===== src/rtl/hazard_ctrl.sv =====
// Hazard and stall controller for the 5-stage RV32 pipeline: load-use interlock,
// branch squash, memory freeze and multi-cycle mul/div occupancy, plus perf counters.
module hazard_ctrl #(
    parameter int MD_LAT = 4,
    parameter int CNT_W  = 32
) (
    input  logic             clk,
    input  logic             rst,
    input  logic [4:0]       rs1_d,
    input  logic [4:0]       rs2_d,
    input  logic             rs1_used,
    input  logic             rs2_used,
    input  logic [4:0]       rd_e,
    input  logic             mem_read_e,
    input  logic             branch_taken_e,
    input  logic             md_start_e,
    input  logic             mem_wait,
    output logic             pc_en,
    output logic             if_id_en,
    output logic             id_ex_en,
    output logic             ex_mem_en,
    output logic             mem_wb_en,
    output logic             if_id_flush,
    output logic             id_ex_flush,
    output logic             ex_mem_flush,
    output logic             md_busy,
    output logic [CNT_W-1:0] stall_cnt,
    output logic [CNT_W-1:0] flush_cnt
);

    typedef enum logic {IDLE, BUSY} md_state_t;

    // The first occupancy cycle is spent in IDLE, so BUSY counts down from MD_LAT-2.
    localparam logic [3:0] MD_INIT = (MD_LAT > 1) ? 4'(MD_LAT - 2) : 4'd0;

    md_state_t        state_q, state_d;
    logic [3:0]       md_cnt_q, md_cnt_d;
    logic [CNT_W-1:0] stall_cnt_q, stall_cnt_d;
    logic [CNT_W-1:0] flush_cnt_q, flush_cnt_d;

    logic load_use;
    logic md_stall;
    logic branch_apply;

    always_comb begin
        load_use = mem_read_e && (rd_e != 5'd0) &&
                   ((rs1_used && (rs1_d == rd_e)) || (rs2_used && (rs2_d == rd_e)));
        md_stall = 1'b0;
        if (MD_LAT > 1) begin
            md_stall = ((state_q == IDLE) && md_start_e) ||
                       ((state_q == BUSY) && (md_cnt_q != 4'd0));
        end
        branch_apply = rst && !mem_wait && !md_stall && branch_taken_e;
    end

    always_comb begin
        pc_en        = 1'b1;
        if_id_en     = 1'b1;
        id_ex_en     = 1'b1;
        ex_mem_en    = 1'b1;
        mem_wb_en    = 1'b1;
        if_id_flush  = 1'b0;
        id_ex_flush  = 1'b0;
        ex_mem_flush = 1'b0;
        if (!rst || mem_wait) begin
            pc_en     = 1'b0;
            if_id_en  = 1'b0;
            id_ex_en  = 1'b0;
            ex_mem_en = 1'b0;
            mem_wb_en = 1'b0;
        end else if (md_stall) begin
            pc_en        = 1'b0;
            if_id_en     = 1'b0;
            id_ex_en     = 1'b0;
            ex_mem_flush = 1'b1;
        end else if (branch_taken_e) begin
            if_id_flush = 1'b1;
            id_ex_flush = 1'b1;
        end else if (load_use) begin
            pc_en       = 1'b0;
            if_id_en    = 1'b0;
            id_ex_flush = 1'b1;
        end
    end

    // The FSM freezes along with the rest of the pipeline while memory is not ready.
    always_comb begin
        state_d     = state_q;
        md_cnt_d    = md_cnt_q;
        stall_cnt_d = stall_cnt_q;
        flush_cnt_d = flush_cnt_q;
        if (!pc_en) begin
            stall_cnt_d = stall_cnt_q + CNT_W'(1);
        end
        if (branch_apply) begin
            flush_cnt_d = flush_cnt_q + CNT_W'(1);
        end
        if (!mem_wait && (MD_LAT > 1)) begin
            case (state_q)
                IDLE: begin
                    if (md_start_e) begin
                        state_d  = BUSY;
                        md_cnt_d = MD_INIT;
                    end
                end
                BUSY: begin
                    if (md_cnt_q != 4'd0) begin
                        md_cnt_d = md_cnt_q - 4'd1;
                    end else begin
                        state_d = IDLE;
                    end
                end
                default: state_d = IDLE;
            endcase
        end
    end

    always_ff @(posedge clk or negedge rst) begin
        if (!rst) begin
            state_q     <= IDLE;
            md_cnt_q    <= 4'd0;
            stall_cnt_q <= '0;
            flush_cnt_q <= '0;
        end else begin
            state_q     <= state_d;
            md_cnt_q    <= md_cnt_d;
            stall_cnt_q <= stall_cnt_d;
            flush_cnt_q <= flush_cnt_d;
        end
    end

    assign md_busy   = (state_q == BUSY);
    assign stall_cnt = stall_cnt_q;
    assign flush_cnt = flush_cnt_q;

endmodule


===== config.mk =====
export PLATFORM = ihp-sg13g2
export DESIGN_NAME = hazard_ctrl
export DESIGN_NICKNAME = d
export VERILOG_FILES = /design/src/rtl/hazard_ctrl.sv
export SDC_FILE = /design/constraint.sdc
export NUM_CORES = 1
export LEC_CHECK = 0
export BUFFER_PORTS_ARGS = -buffer_cell sg13g2_buf_2
export CAP_MARGIN = 25
export CORE_MARGIN = 20
export CORE_UTILIZATION = 53
export DETAILED_ROUTE_END_ITERATION = 16
export GPL_ROUTABILITY_DRIVEN = 0
export PLACE_DENSITY_LB_ADDON = 0.3
export SYNTH_ARGS = -nofsm -noshare
export SYNTH_HDL_FRONTEND = slang
export SYNTH_SLANG_ARGS = --single-unit
export TNS_END_PERCENT = 20

===== constraint.sdc =====
create_clock -name clk -period 1.8 [get_ports clk]
set_input_delay 0.18 -clock clk [delete_from_list [all_inputs] [get_ports clk]]
set_output_delay 0.18 -clock clk [all_outputs]
set_load 0.005 [all_outputs]

=== Yosys cells after proc, flatten, opt, wreduce, memory -nomap -nowiden ===
Cells that the tools add are included.
W data, S select, Z words.

* Flip-flop bits (word level): 69
* Input bits: 23
* Output and inout port bits: 73
* Word-level logic and storage cells: 53

* $add $sub $neg: 3
* Eq/ne operators: 4
* Multiplexer cells: 22
* Bitwise operators: 2
* Reduce and logical (&&, ||, !) cells: 18

{| class="wikitable"
|+ Operator list
! operator !! count
|-
| $add A32 B1 Y32 const B || 2
|-
| $mux W1 || 18
|-
| $eq A5 B5 Y1 || 2
|-
| $logic_and A1 B1 Y1 || 9
|-
| $mux W4 || 2
|-
| $pmux W4 S2 || 1
|-
| $reduce_bool A5 Y1 || 1
|-
| $reduce_bool A4 Y1 || 1
|-
| $sub A4 B1 Y4 const B || 1
|-
| $logic_not A1 Y1 || 3
|-
| $logic_or A1 B1 Y1 || 3
|-
| $reduce_and A3 Y1 || 1
|-
| $ne A2 B1 Y1 const B || 1
|-
| $ne A2 B2 Y1 const B || 1
|-
| $not A1 Y1 || 2
|-
| $pmux W1 S2 || 1
|}

=== Depth between registers and ports, before layout ===
Gate-level depths: netlist of run 1.

* Word-level depth: 8
* Mapped depth: 8
* Depth with buffers taken out: 6

=== Worst setup path after synthesis of run 1 ===
No wires, ideal clock.

* Path kind: reg-to-reg
* Start: register flush_cnt_q[0], in the netlist flush_cnt[0]
* End: register flush_cnt_q[23], in the netlist flush_cnt[23]
* Library setup time: 0.123 ns
* Arrival: 1.292 ns
* Data required time: 1.677 ns
* Path slack: 0.384 ns
* Cell stages (with the launch flop): 9
* Path buffers: 2
* Clock period less this slack: 1.416 ns
* Cells stage by stage: dfrbpq_1 nand4_1 nor4_1 and3_1 buf_4 and3_1 buf_8 nand4_1 xnor2_1

* Longest elaborated chain between the ends: 1

{| class="wikitable"
|+ Ends and longest elaborated chain
! item !! RTL line !! RTL
|-
| start: declaration || 39 || <nowiki>logic [CNT_W-1:0] flush_cnt_q, flush_cnt_d;</nowiki>
|-
| start signal: assignment || 128 || <nowiki>flush_cnt_q <= flush_cnt_d;</nowiki>
|-
| $add A32 B1 Y32 || 96 || <nowiki>flush_cnt_d = flush_cnt_q + CNT_W'(1);</nowiki>
|}

No other way between the ends.
A chain may end at the register's enable or synchronous reset.

=== Final worst setup path of run 1 ===
* Start: register md_cnt_q[0]
* End: output port pc_en

* Longest elaborated chain between the ends: 5

{| class="wikitable"
|+ Ends and longest elaborated chain
! item !! RTL line !! RTL
|-
| start: declaration || 37 || <nowiki>logic [3:0] md_cnt_q, md_cnt_d;</nowiki>
|-
| start signal: assignment || 126 || <nowiki>md_cnt_q <= md_cnt_d;</nowiki>
|-
| $reduce_bool A4 Y1 || 51 || <nowiki>((state_q == BUSY) && (md_cnt_q != 4'd0));</nowiki>
|-
| $logic_and A1 B1 Y1 || 51 ||
|-
| $logic_or A1 B1 Y1 || 50 || <nowiki>md_stall = ((state_q == IDLE) && md_start_e) ||</nowiki>
|-
| $mux W1 || 71 || <nowiki>end else if (md_stall) begin</nowiki>
|-
| $mux W1 || 65 || <nowiki>if (!rst || mem_wait) begin</nowiki>
|-
| end: declaration || 18 || <nowiki>output logic pc_en,</nowiki>
|}

No other way between the ends.

==> results.md, run 1 <==
- Placed cell areas: 0.00688 mm^2
- Hold Fails Final Rpt: 0
- MaxCap Viol Count: 0
- First-pass GRT wire length: about 17000 um
- 1st-pass router iterations: 4
- Worst skew pair latency: 330 ps
- Metal3 WL post-DR: 5120 um
- R2R depth: 7
- Max Clk Rate: 601 MHz
- Worst path slowest cell: dfrbpq_1
- Post-Syn Instances: 302
- Post-synth top flop: dfrbpq_1
- Top-Level Pins: 96
- Antenna violations before repair: 0
- P per Cell Area: 528 mW/mm^2
- Worst stage delay on the critical path: 230 ps
- Clk sinks: 69
- Filler cell count in the final layout: approximately 530
- Worst slew margin: between 80% and 90%
- WL Metal4: 72 um
- Die H: 146 um
- Hold buffers post-CTS: 0
- Grt ovf: 0
- Pin count of the biggest net entering global routing: 17
- Startpoint Class: flip-flop
- CTS tree: built
- Layout Skew: 2.72 ps
- Top Metal Used: Metal4
- DRT Metal2 WL: 5930 um
- Critical Path RT: 1620 ps
- Cell Count, Final, Fillers Out: 436
- Area fraction in compound gates after synthesis: 2.66%
- FF-to-FF Start: stall_cnt[2]
- Max-fanout violation count: 1
- Crit. End Element: output port
- R2R Path End: stall_cnt[29]
- Synth warn: 1
- VDD IR-drop max: 6260 uV
- CTS root buffer: buf_4
- Cell Area, Synth: between 0.005 and 0.006 mm^2
- Final WL: 11100 um
- Final ANT Viol Nets: 0
- # nets final: 450
- Placed Cells: 405
- Final min period: ~1700 ps
- Port Buffers: 95
- Vias: 2483
- Final core occ: 68.1%
- R2r setup slk: 190 ps
- Placed wire-length estimate: between 8000 and 9000 um
- Status: finished, violations left
- WP data arrival: 1480 ps
- Largest family of logic cells by synthesized area: simple AND/OR/NAND/NOR gates
- Sequential area share after synthesis: approximately 56%
- Post-synthesis mux area share: 0%
- LEAKAGE: 260 nW
- Largest cells by area after synthesis: dfrbpq_1, xnor2_1, xor2_1, nand3_1, nand2_1
- Fin. max-slew vios: 0
- Crit path kind: flip-flop to output port
- Core ar.: 0.0108 mm^2
- Worst-path maximum fanout: 7
- Initial Util: 55.3%
- Ant. Diodes: 0
- Count of cell types in the netlist: 32
- # DRC: 0
- Synth top area share: 56.4%
- Vias in the first global route: 2691
- Synth Register Bits: 69
- Finish-stage setup viols: 0
- Setup TNS: 0 ps
- Syn-to-layout area delta: 23.0%
- Starting DRT DRC Count: 100
- RSZ-0062 raised after global routing: no
- Failing checks: max-fanout violations
- Slew @ Worst Pin: 266 ps
- Xor and xnor area share after synthesis: 17.9%
- Vias/cell: 5.69
- All-Layer GR Usage: 7.23%
- Syn Nets: 325
- Clk slew on worst S/H paths: 30 ps
- Synth area leader: dfrbpq_1
- Critical-path cell list: nor4_2, a21o_1, nand2_1, nor2_1, buf_2
- CTS buffer count: 17
- Finished Cell Area: 0.00737 mm^2
- Post-Syn Area per Cell: 19.8 um^2
- Clock Path Buffers: 2
- Die footprint: 0.0214 mm^2
- Die W: roughly 150 um
- Share of cells above drive strength 1: approximately 28%
- Period utilisation layout: 92.4%
- Overall Power: 0.00389 W
- DR WL/cell: 25.5 um
- # rows: 27
- HP Class: input port to asynchronous set/reset pin
- CTS H-tree depth: 4
- Post-synthesis simple-gate area fraction: about a fifth
- # Taps: 0
==> routing by layer <==
layer | track usage (%) | up-vias
Metal1 | - | 1354
Metal2 | 18.0 | 1111
Metal3 | 11.7 | 18
Metal4 | 0 | 0
Metal5 | 0 | -
==> metrics by stage <==
step	setup WS [ps]	hold WS [ps]
2_1_floorplan	384	268
5_1_grt	3.96	82.8
4_1_cts	120	91.0
6_report	137	93.0
3_3_place_gp	233	270
3_5_place_dp	189	274
==> state kept, by name (all words and copies together), names as in the netlist <==
| signal | count |
|---|---|
| flush_cnt | 32 |
| md_busy | 1 |
| md_cnt_q | 4 |
| stall_cnt | 32 |
==> where the power goes <==
part / internal, W / total [W] / switching (W)
Combinational: 0.000201 / 0.000391 / 0.000190
Sequential: 0.00228 / 0.00239 / 0.000111
Clock: 0.000687 / 0.00111 / 0.000423
==> synth_stat cells, drive strengths merged, types with 3 or more instances <==
| library cell | n |
|---|---|
| nor2b | 3 |
| o21ai | 8 |
| a21o | 3 |
| dfrbpq | 69 |
| and3 | 4 |
| and2 | 11 |
| nor2 | 9 |
| buf | 8 |
| xnor2 | 56 |
| a21oi | 3 |
| nor4 | 11 |
| xor2 | 18 |
| inv | 8 |
| nand4 | 18 |
| nand2 | 27 |
| and4 | 9 |
| nand3 | 25 |
==> critical path, delay by kind of cell (launching register included) <==
family / cells / cell delay (ps)
compound gates: 1 / 220
simple gates: 3 / 570
flops: 1 / 230
buf+inv: 1 / 130
==> how the worst max path moves through the flow <==
stage / from / end / slack, ps
floorplan: flush_cnt[0] / flush_cnt[23] / 380
finish: md_cnt_q[0] / pc_en / 140
global route: stall_cnt[2] / stall_cnt[29] / 4
global placement: stall_cnt[2] / stall_cnt[23] / 230
CTS: md_cnt_q[0] / pc_en / 120
detailed placement: stall_cnt[2] / stall_cnt[29] / 190
==> cell type report <==
| type | count | area, um^2 | area share (%) |
|---|---|---|---|
| clock buffer | 17 | 392 | 5.32 |
| sequential | 69 | 3380 | 45.9 |
| inverter | 8 | 43.5 | 0.591 |
| clock inverter | 11 | 59.9 | 0.813 |
| timing repair buffer | 114 | 1000 | 13.6 |
| multi-input combinational | 217 | 2490 | 33.8 |
==> cells by family after synthesis <==
family,count (synthesis)
simple gates,127
buf+inv,16
xor+xnor,74
flops,69
compound gates,16
==> placed cells by master, fill, tap and decap left out <==
master,instances
xor2_1,18
nand3_1,25
nor2b_1,2
nand4_1,18
and4_2,2
a22oi_1,2
nand3b_1,2
or4_1,1
a21o_1,3
or3_1,2
a21oi_1,3
nor2_2,1
inv_1,19
buf_1,18
dfrbpq_1,69
nand2b_1,1
xnor2_1,56
nor4_2,2
o21ai_1,8
nor2_1,8
nor2b_2,1
or2_2,1
buf_4,1
buf_2,96
and2_1,11
and3_1,4
nand2_1,27
nor4_1,9
buf_8,16
nor3_1,2
and4_1,7
or2_1,1
==> repair_timing <==
| item | CTS | global route |
|---|---|---|
| setup endpoints to repair | 0 | 7 |
| gates resized for setup | 0 | 1 |
| setup buffers | 0 | 3 |
(Power assumes the default switching activity.)
==> run 2, diff against run 1 <==
==> constraint.sdc (replaced) <==
create_clock -name clk -period 1.8 [get_ports clk]
set_input_delay 0.18 -clock clk [delete_from_list [all_inputs] [get_ports clk]]
set_output_delay 0.18 -clock clk [all_outputs]
set_load 0.05 [all_outputs]
==> run 2 against run 1 <==
  * The flow still finishes with violations (max-fanout violations)
  * Critical endpoint is now if_id_flush
  * Critical path depth stayed put
  * Largest power group unchanged
  * Sequential power hardly changed
  * Routed wire length is 0.84% lower
  * Combinational power is 58% higher
  * Sequential share of layout area is 0.11 points higher
  * Clock power hardly changed
  * Total power is 5.7% higher
  * Worst setup slack worse by 24 ps
==> results.md, run 2 (same netlist as run 1, synthesis figures left out) <==
- Crit. End Element: output port
- Pre-CTS setup slack: about 210 ps
- # nets final: 448
- Max Clk Rate: 593 MHz
- Status: finished, violations left
- HP Class: input port to flip-flop
- Core ar.: 0.0108 mm^2
- Pin count of the biggest net entering global routing: 17
- Slew @ Worst Pin: 250 ps
- Antenna violations before repair: 0
- MaxCap Viol Count: 0
- Final WL: 11000 um
- Worst slew margin: approximately 90%
- Placed wire-length estimate: 8710 um
- # Taps: 0
- Final ANT Viol Nets: 0
- Hold Fails Final Rpt: 0
- Worst-path maximum fanout: 7
- Final min period: approximately 1700 ps
- Layout Skew: around 3.2 ps
- Worst skew pair latency: 330 ps
- Max-fanout violation count: 1
- Startpoint Class: flip-flop
- Top-Level Pins: 96
- Filler cell count in the final layout: 532
- Commonest non-fill, non-tap cell in the layout: buf_2
- Finish-stage setup viols: 0
- Clk sinks: between 60 and 70
- Starting DRT DRC Count: 126
- DR WL/cell: 25.4 um
- Most frequent cells in the layout: buf_2, dfrbpq_1, xnor2_1
- Vias: about 2500
- 1st-pass router iterations: 4
- Hold buffers post-CTS: 0
- P per Cell Area: 559 mW/mm^2
- Sequential Area: 0.00338 mm^2
- First-pass GRT wire length: 17200 um
- VDD IR-drop max: 4510 uV
- Crit path kind: flip-flop to output port
- Ant. Diodes: 0
- Critical Path RT: 1620 ps
- Die H: between 100 and 150 um
- Failing checks: max-fanout violations
- CTS buffer count: 17
- Syn-to-layout area delta: 22.7%
- Overall Power: ~0.0041 W
- Die footprint: 0.0214 mm^2
- WP data arrival: 1510 ps
- CTS tree: built
- Fin. max-slew vios: 0
- Multi-input logic area: 0.00249 mm^2
- Clock Path Buffers: 2
- # DRC: 0
- Min setup slack post-route: 113 ps
- Grt ovf: 0
- Share of cells above drive strength 1: 27.9%
- Period utilisation layout: between 90 and 100%
- Die W: approximately 150 um
- # rows: 27
- RSZ-0062 raised after global routing: yes
- Vias in the first global route: approximately 2700
- CTS H-tree depth: 4
- CTS root buffer: buf_4
- Clk slew on worst S/H paths: 30 ps
- Port Buffers: between 90 and 100
- Initial Util: 55.3%
- LEAKAGE: 258 nW
- Vias/cell: 5.74
- All-Layer GR Usage: 7.17%
run 2: cell count changes in the layout (fill, tap and decap cells not counted):
cell,delta
buf_1,-2
nor4_2,-1
nor2_2,+1
nand2_1,-1
nand2_2,+1
nor2_1,-1
nor4_1,+1
run 2: final timing paths:
check / start / endpoint / slack, ps / cells after the start
max reg2reg: md_cnt_q[0] / flush_cnt[31] / 190 / 6
max in group asynchronous: rst / flush_cnt[9] / 740 / 5
min in group asynchronous: rst / md_busy / 300 / 2
min: mem_wait / md_busy / 100 / 2
max: md_cnt_q[0] / if_id_flush / 110 / 5
min reg2reg: stall_cnt[31] / stall_cnt[31] / 280 / 1
run 2: final cells by class:
cell class | count | share of cell area [%]
repair buffers | 112 | 13.4
multi-input cells | 217 | 33.8
clock inverters | 11 | 0.815
clock buffers | 17 | 5.33
flip-flops and latches | 69 | 46.0
inverters | 8 | 0.592
run 2: through the flow:
stage	TNS (ps)	util (%)	cell area (um^2)	hold WS [ps]	std cells
after floorplan	0	-	5990	276	302
after global placement	0	63.5	6880	271	404
after detailed placement	0	63.5	6880	274	404
after CTS	0	67.7	7330	86.1	432
after global routing	-36.5	67.9	7350	84.8	434
final	0	67.9	7350	97.4	434
run 2: worst max-delay path, stage by stage, from the launching register on:
cell and delay [ps]:
dfrbpq_1 240, nor4_2 210, a21o_1 240, nand3_1 190, inv_1 120, buf_2 180
run 2: routing by layer:
layer,vias up,global-route usage (%),wire length (um)
Metal2,1110,18.1,5880
Metal3,25,11.4,5050
Metal1,1357,-,-
Metal4,0,0,104
Metal5,-,0,0
run 2: timing repair:
item                                   4_1_cts  5_1_grt
endpoints found under the hold margin        0        0
setup buffers                                0        2
setup endpoints to repair                    0        4
gates resized for setup                      0        2
run 2: power by group:
part           switching [W]  internal, W  total (W)
clock               0.000417     0.000687    0.00110
combinational       0.000412     0.000207   0.000619
sequential          0.000111      0.00228    0.00239
==> run 3, diff against run 2 <==
--- a/config.mk
+++ b/config.mk
@@ -8,7 +8,8 @@
 export BUFFER_PORTS_ARGS = -buffer_cell sg13g2_buf_2
 export CAP_MARGIN = 25
 export CORE_MARGIN = 20
-export CORE_UTILIZATION = 53
+export CORE_UTILIZATION = 54
+export CTS_BUF_LIST = sg13g2_buf_4 sg13g2_buf_8
 export DETAILED_ROUTE_END_ITERATION = 16
 export GPL_ROUTABILITY_DRIVEN = 0
 export PLACE_DENSITY_LB_ADDON = 0.3
==> run 3 against run 2 <==
  * The run still ends with max-fanout violations unresolved
  * Maximum frequency increased by 3.8%
  * Clock skew shrank 1.0 ps
  * Non-clock buffer count stayed put
  * Highest routed layer unchanged
  * Sequential power about the same
  * Critical path depth did not move
  * Final cell count unchanged
  * Die area decreased by 1.3%
  * Final area hardly changed
  * Critical path type unchanged
  * Clock power about the same
  * Total power grew 0.21%
  * Global-route usage increased by 0.089 points
==> results.md, run 3 (same netlist as run 1, synthesis figures left out) <==
- Final core occ: 68.5%
- Syn-to-layout area delta: 22.7%
- FF-to-FF Start: stall_cnt[2]
- Core ar.: 0.0107 mm^2
- Setup bufs post-CTS: 0
- Failing checks: max-fanout violations
- # rows: 27
- Commonest non-fill, non-tap cell in the layout: buf_2
- # nets final: 448
- P per Cell Area: 561 mW/mm^2
- Antenna violations before repair: 0
- Period utilisation layout: 90.3%
- VDD IR-drop max: 4800 uV
- CTS root buffer: buf_4
- R2r setup slk: 200 ps
- Pin count of the biggest net entering global routing: 17
- Finish-stage setup viols: 0
- Final WL: 11200 um
- Min Hold Slack: 74.8 ps
- Die footprint: 0.0211 mm^2
- Worst slew margin: 89.3%
- MaxCap Viol Count: 0
- Most frequent cells in the layout: buf_2, dfrbpq_1, xnor2_1
- # Taps: 0
- Worst-path maximum fanout: 7
- Sequential Area: 0.00338 mm^2
- Clock share of power: 27.0%
- R2R Path End: stall_cnt[25]
- WP data arrival: about 1400 ps
- LEAKAGE: 257 nW
- Sequential share of power: 58.0%
- Final ANT Viol Nets: 0
- Share of cells above drive strength 1: 27.9%
- Max Clk Rate: 615 MHz
- Post-CTS sizing: 0
- Multi-input logic area: roughly 0.0025 mm^2
- DR WL/cell: between 20 and 30 um
- Vias in the first global route: 2667
- Final min period: 1620 ps
- CTS tree: built
- Grt ovf: 0
- Clk sinks: 69
- Vias/cell: 5.80
- Setup TNS: 0 ps
- Placed Cells: 406
- First-pass GRT wire length: 17400 um
- Placed wire-length estimate: 8860 um
- Critical Path RT: 1620 ps
- Crit. End Element: output port
- Clk slew on worst S/H paths: about 30 ps
- CTS buffer count: 17
- Status: finished, violations left
- Vias: 2518
- Filler cell count in the final layout: 514
- R2R depth: 8
- Initial Util: 55.8%
- # DRC: 0
- HP Class: input port to asynchronous set/reset pin
- Port Buffers: 95
- Starting DRT DRC Count: 124
- Die H: 145 um
- Placed cell areas: 0.00689 mm^2
- Startpoint Class: flip-flop
- 1st-pass router iterations: 5
- Layout Skew: 2.13 ps
- Cell Count, Final, Fillers Out: 434
- Ant. Diodes: 0
- Max-fanout violation count: 1
- Hold Fails Final Rpt: 0
- Top-Level Pins: 96
- Clock Path Buffers: 2
- Hold buffers post-CTS: 0
- Finished Cell Area: ~0.0073 mm^2
- Crit path kind: flip-flop to output port
- Internal power: 0.00317 W
- Die W: approximately 150 um
- All-Layer GR Usage: 7.26%
- RSZ-0062 raised after global routing: no
- Slew @ Worst Pin: between 200 and 300 ps
- Fin. max-slew vios: 0
- Sw frac: 23.0%
- Switch Pwr: roughly 0.00095 W
- Combinational share of power: about 15%
- Worst skew pair latency: 330 ps
- CTS H-tree depth: 4
-- run 3: power groups by stage --
stage	clock network [W]	logic, W	registers [W]
after detailed placement	0	0.000617	0.00241
final	0.00111	0.000617	0.00239
after global routing	0.00120	0.000659	0.00241
after CTS	0.00113	0.000621	0.00239
after floorplan	0	0.000215	0.00259
after global placement	0	0.000609	0.00241
-- run 3: per-stage QoR --
step	worst slack [ps]	total power (W)
final	175	0.00412
after detailed placement	209	0.00303
after floorplan	189	0.00281
after global routing	15.5	0.00426
after CTS	89.9	0.00414
after global placement	278	0.00302
-- run 3: layout make-up --
class	count	area share (%)
multi-input cells	217	33.8
repair buffers	112	13.4
inverters	8	0.593
flip-flops and latches	69	46.0
clock inverters	11	0.815
clock buffers	17	5.33
-- run 3: critical path: stages, from the launching register on --
cell	delay [ps]
dfrbpq_1	230
nor4_2	210
a21o_2	200
nand3_1	170
inv_1	130
buf_2	180
-- run 3: how the worst max path moves through the flow --
| stage | from | to | slack, ps |
|---|---|---|---|
| detailed placement | stall_cnt[2] | stall_cnt[25] | 210 |
| CTS | md_cnt_q[0] | if_id_en | 90 |
| floorplan | flush_cnt[0] | flush_cnt[23] | 190 |
| finish | md_cnt_q[0] | if_id_flush | 180 |
| global placement | stall_cnt[2] | stall_cnt[25] | 280 |
| global route | stall_cnt[2] | stall_cnt[25] | 20 |
-- run 3: routing by layer --
metal | share of wire (%) | wire length, um | track usage (%)
Metal2 | 52 | 5850 | 17.7
Metal5 | 0 | 0 | 0
Metal4 | 1.2 | 131 | 0
Metal3 | 46 | 5190 | 12.0
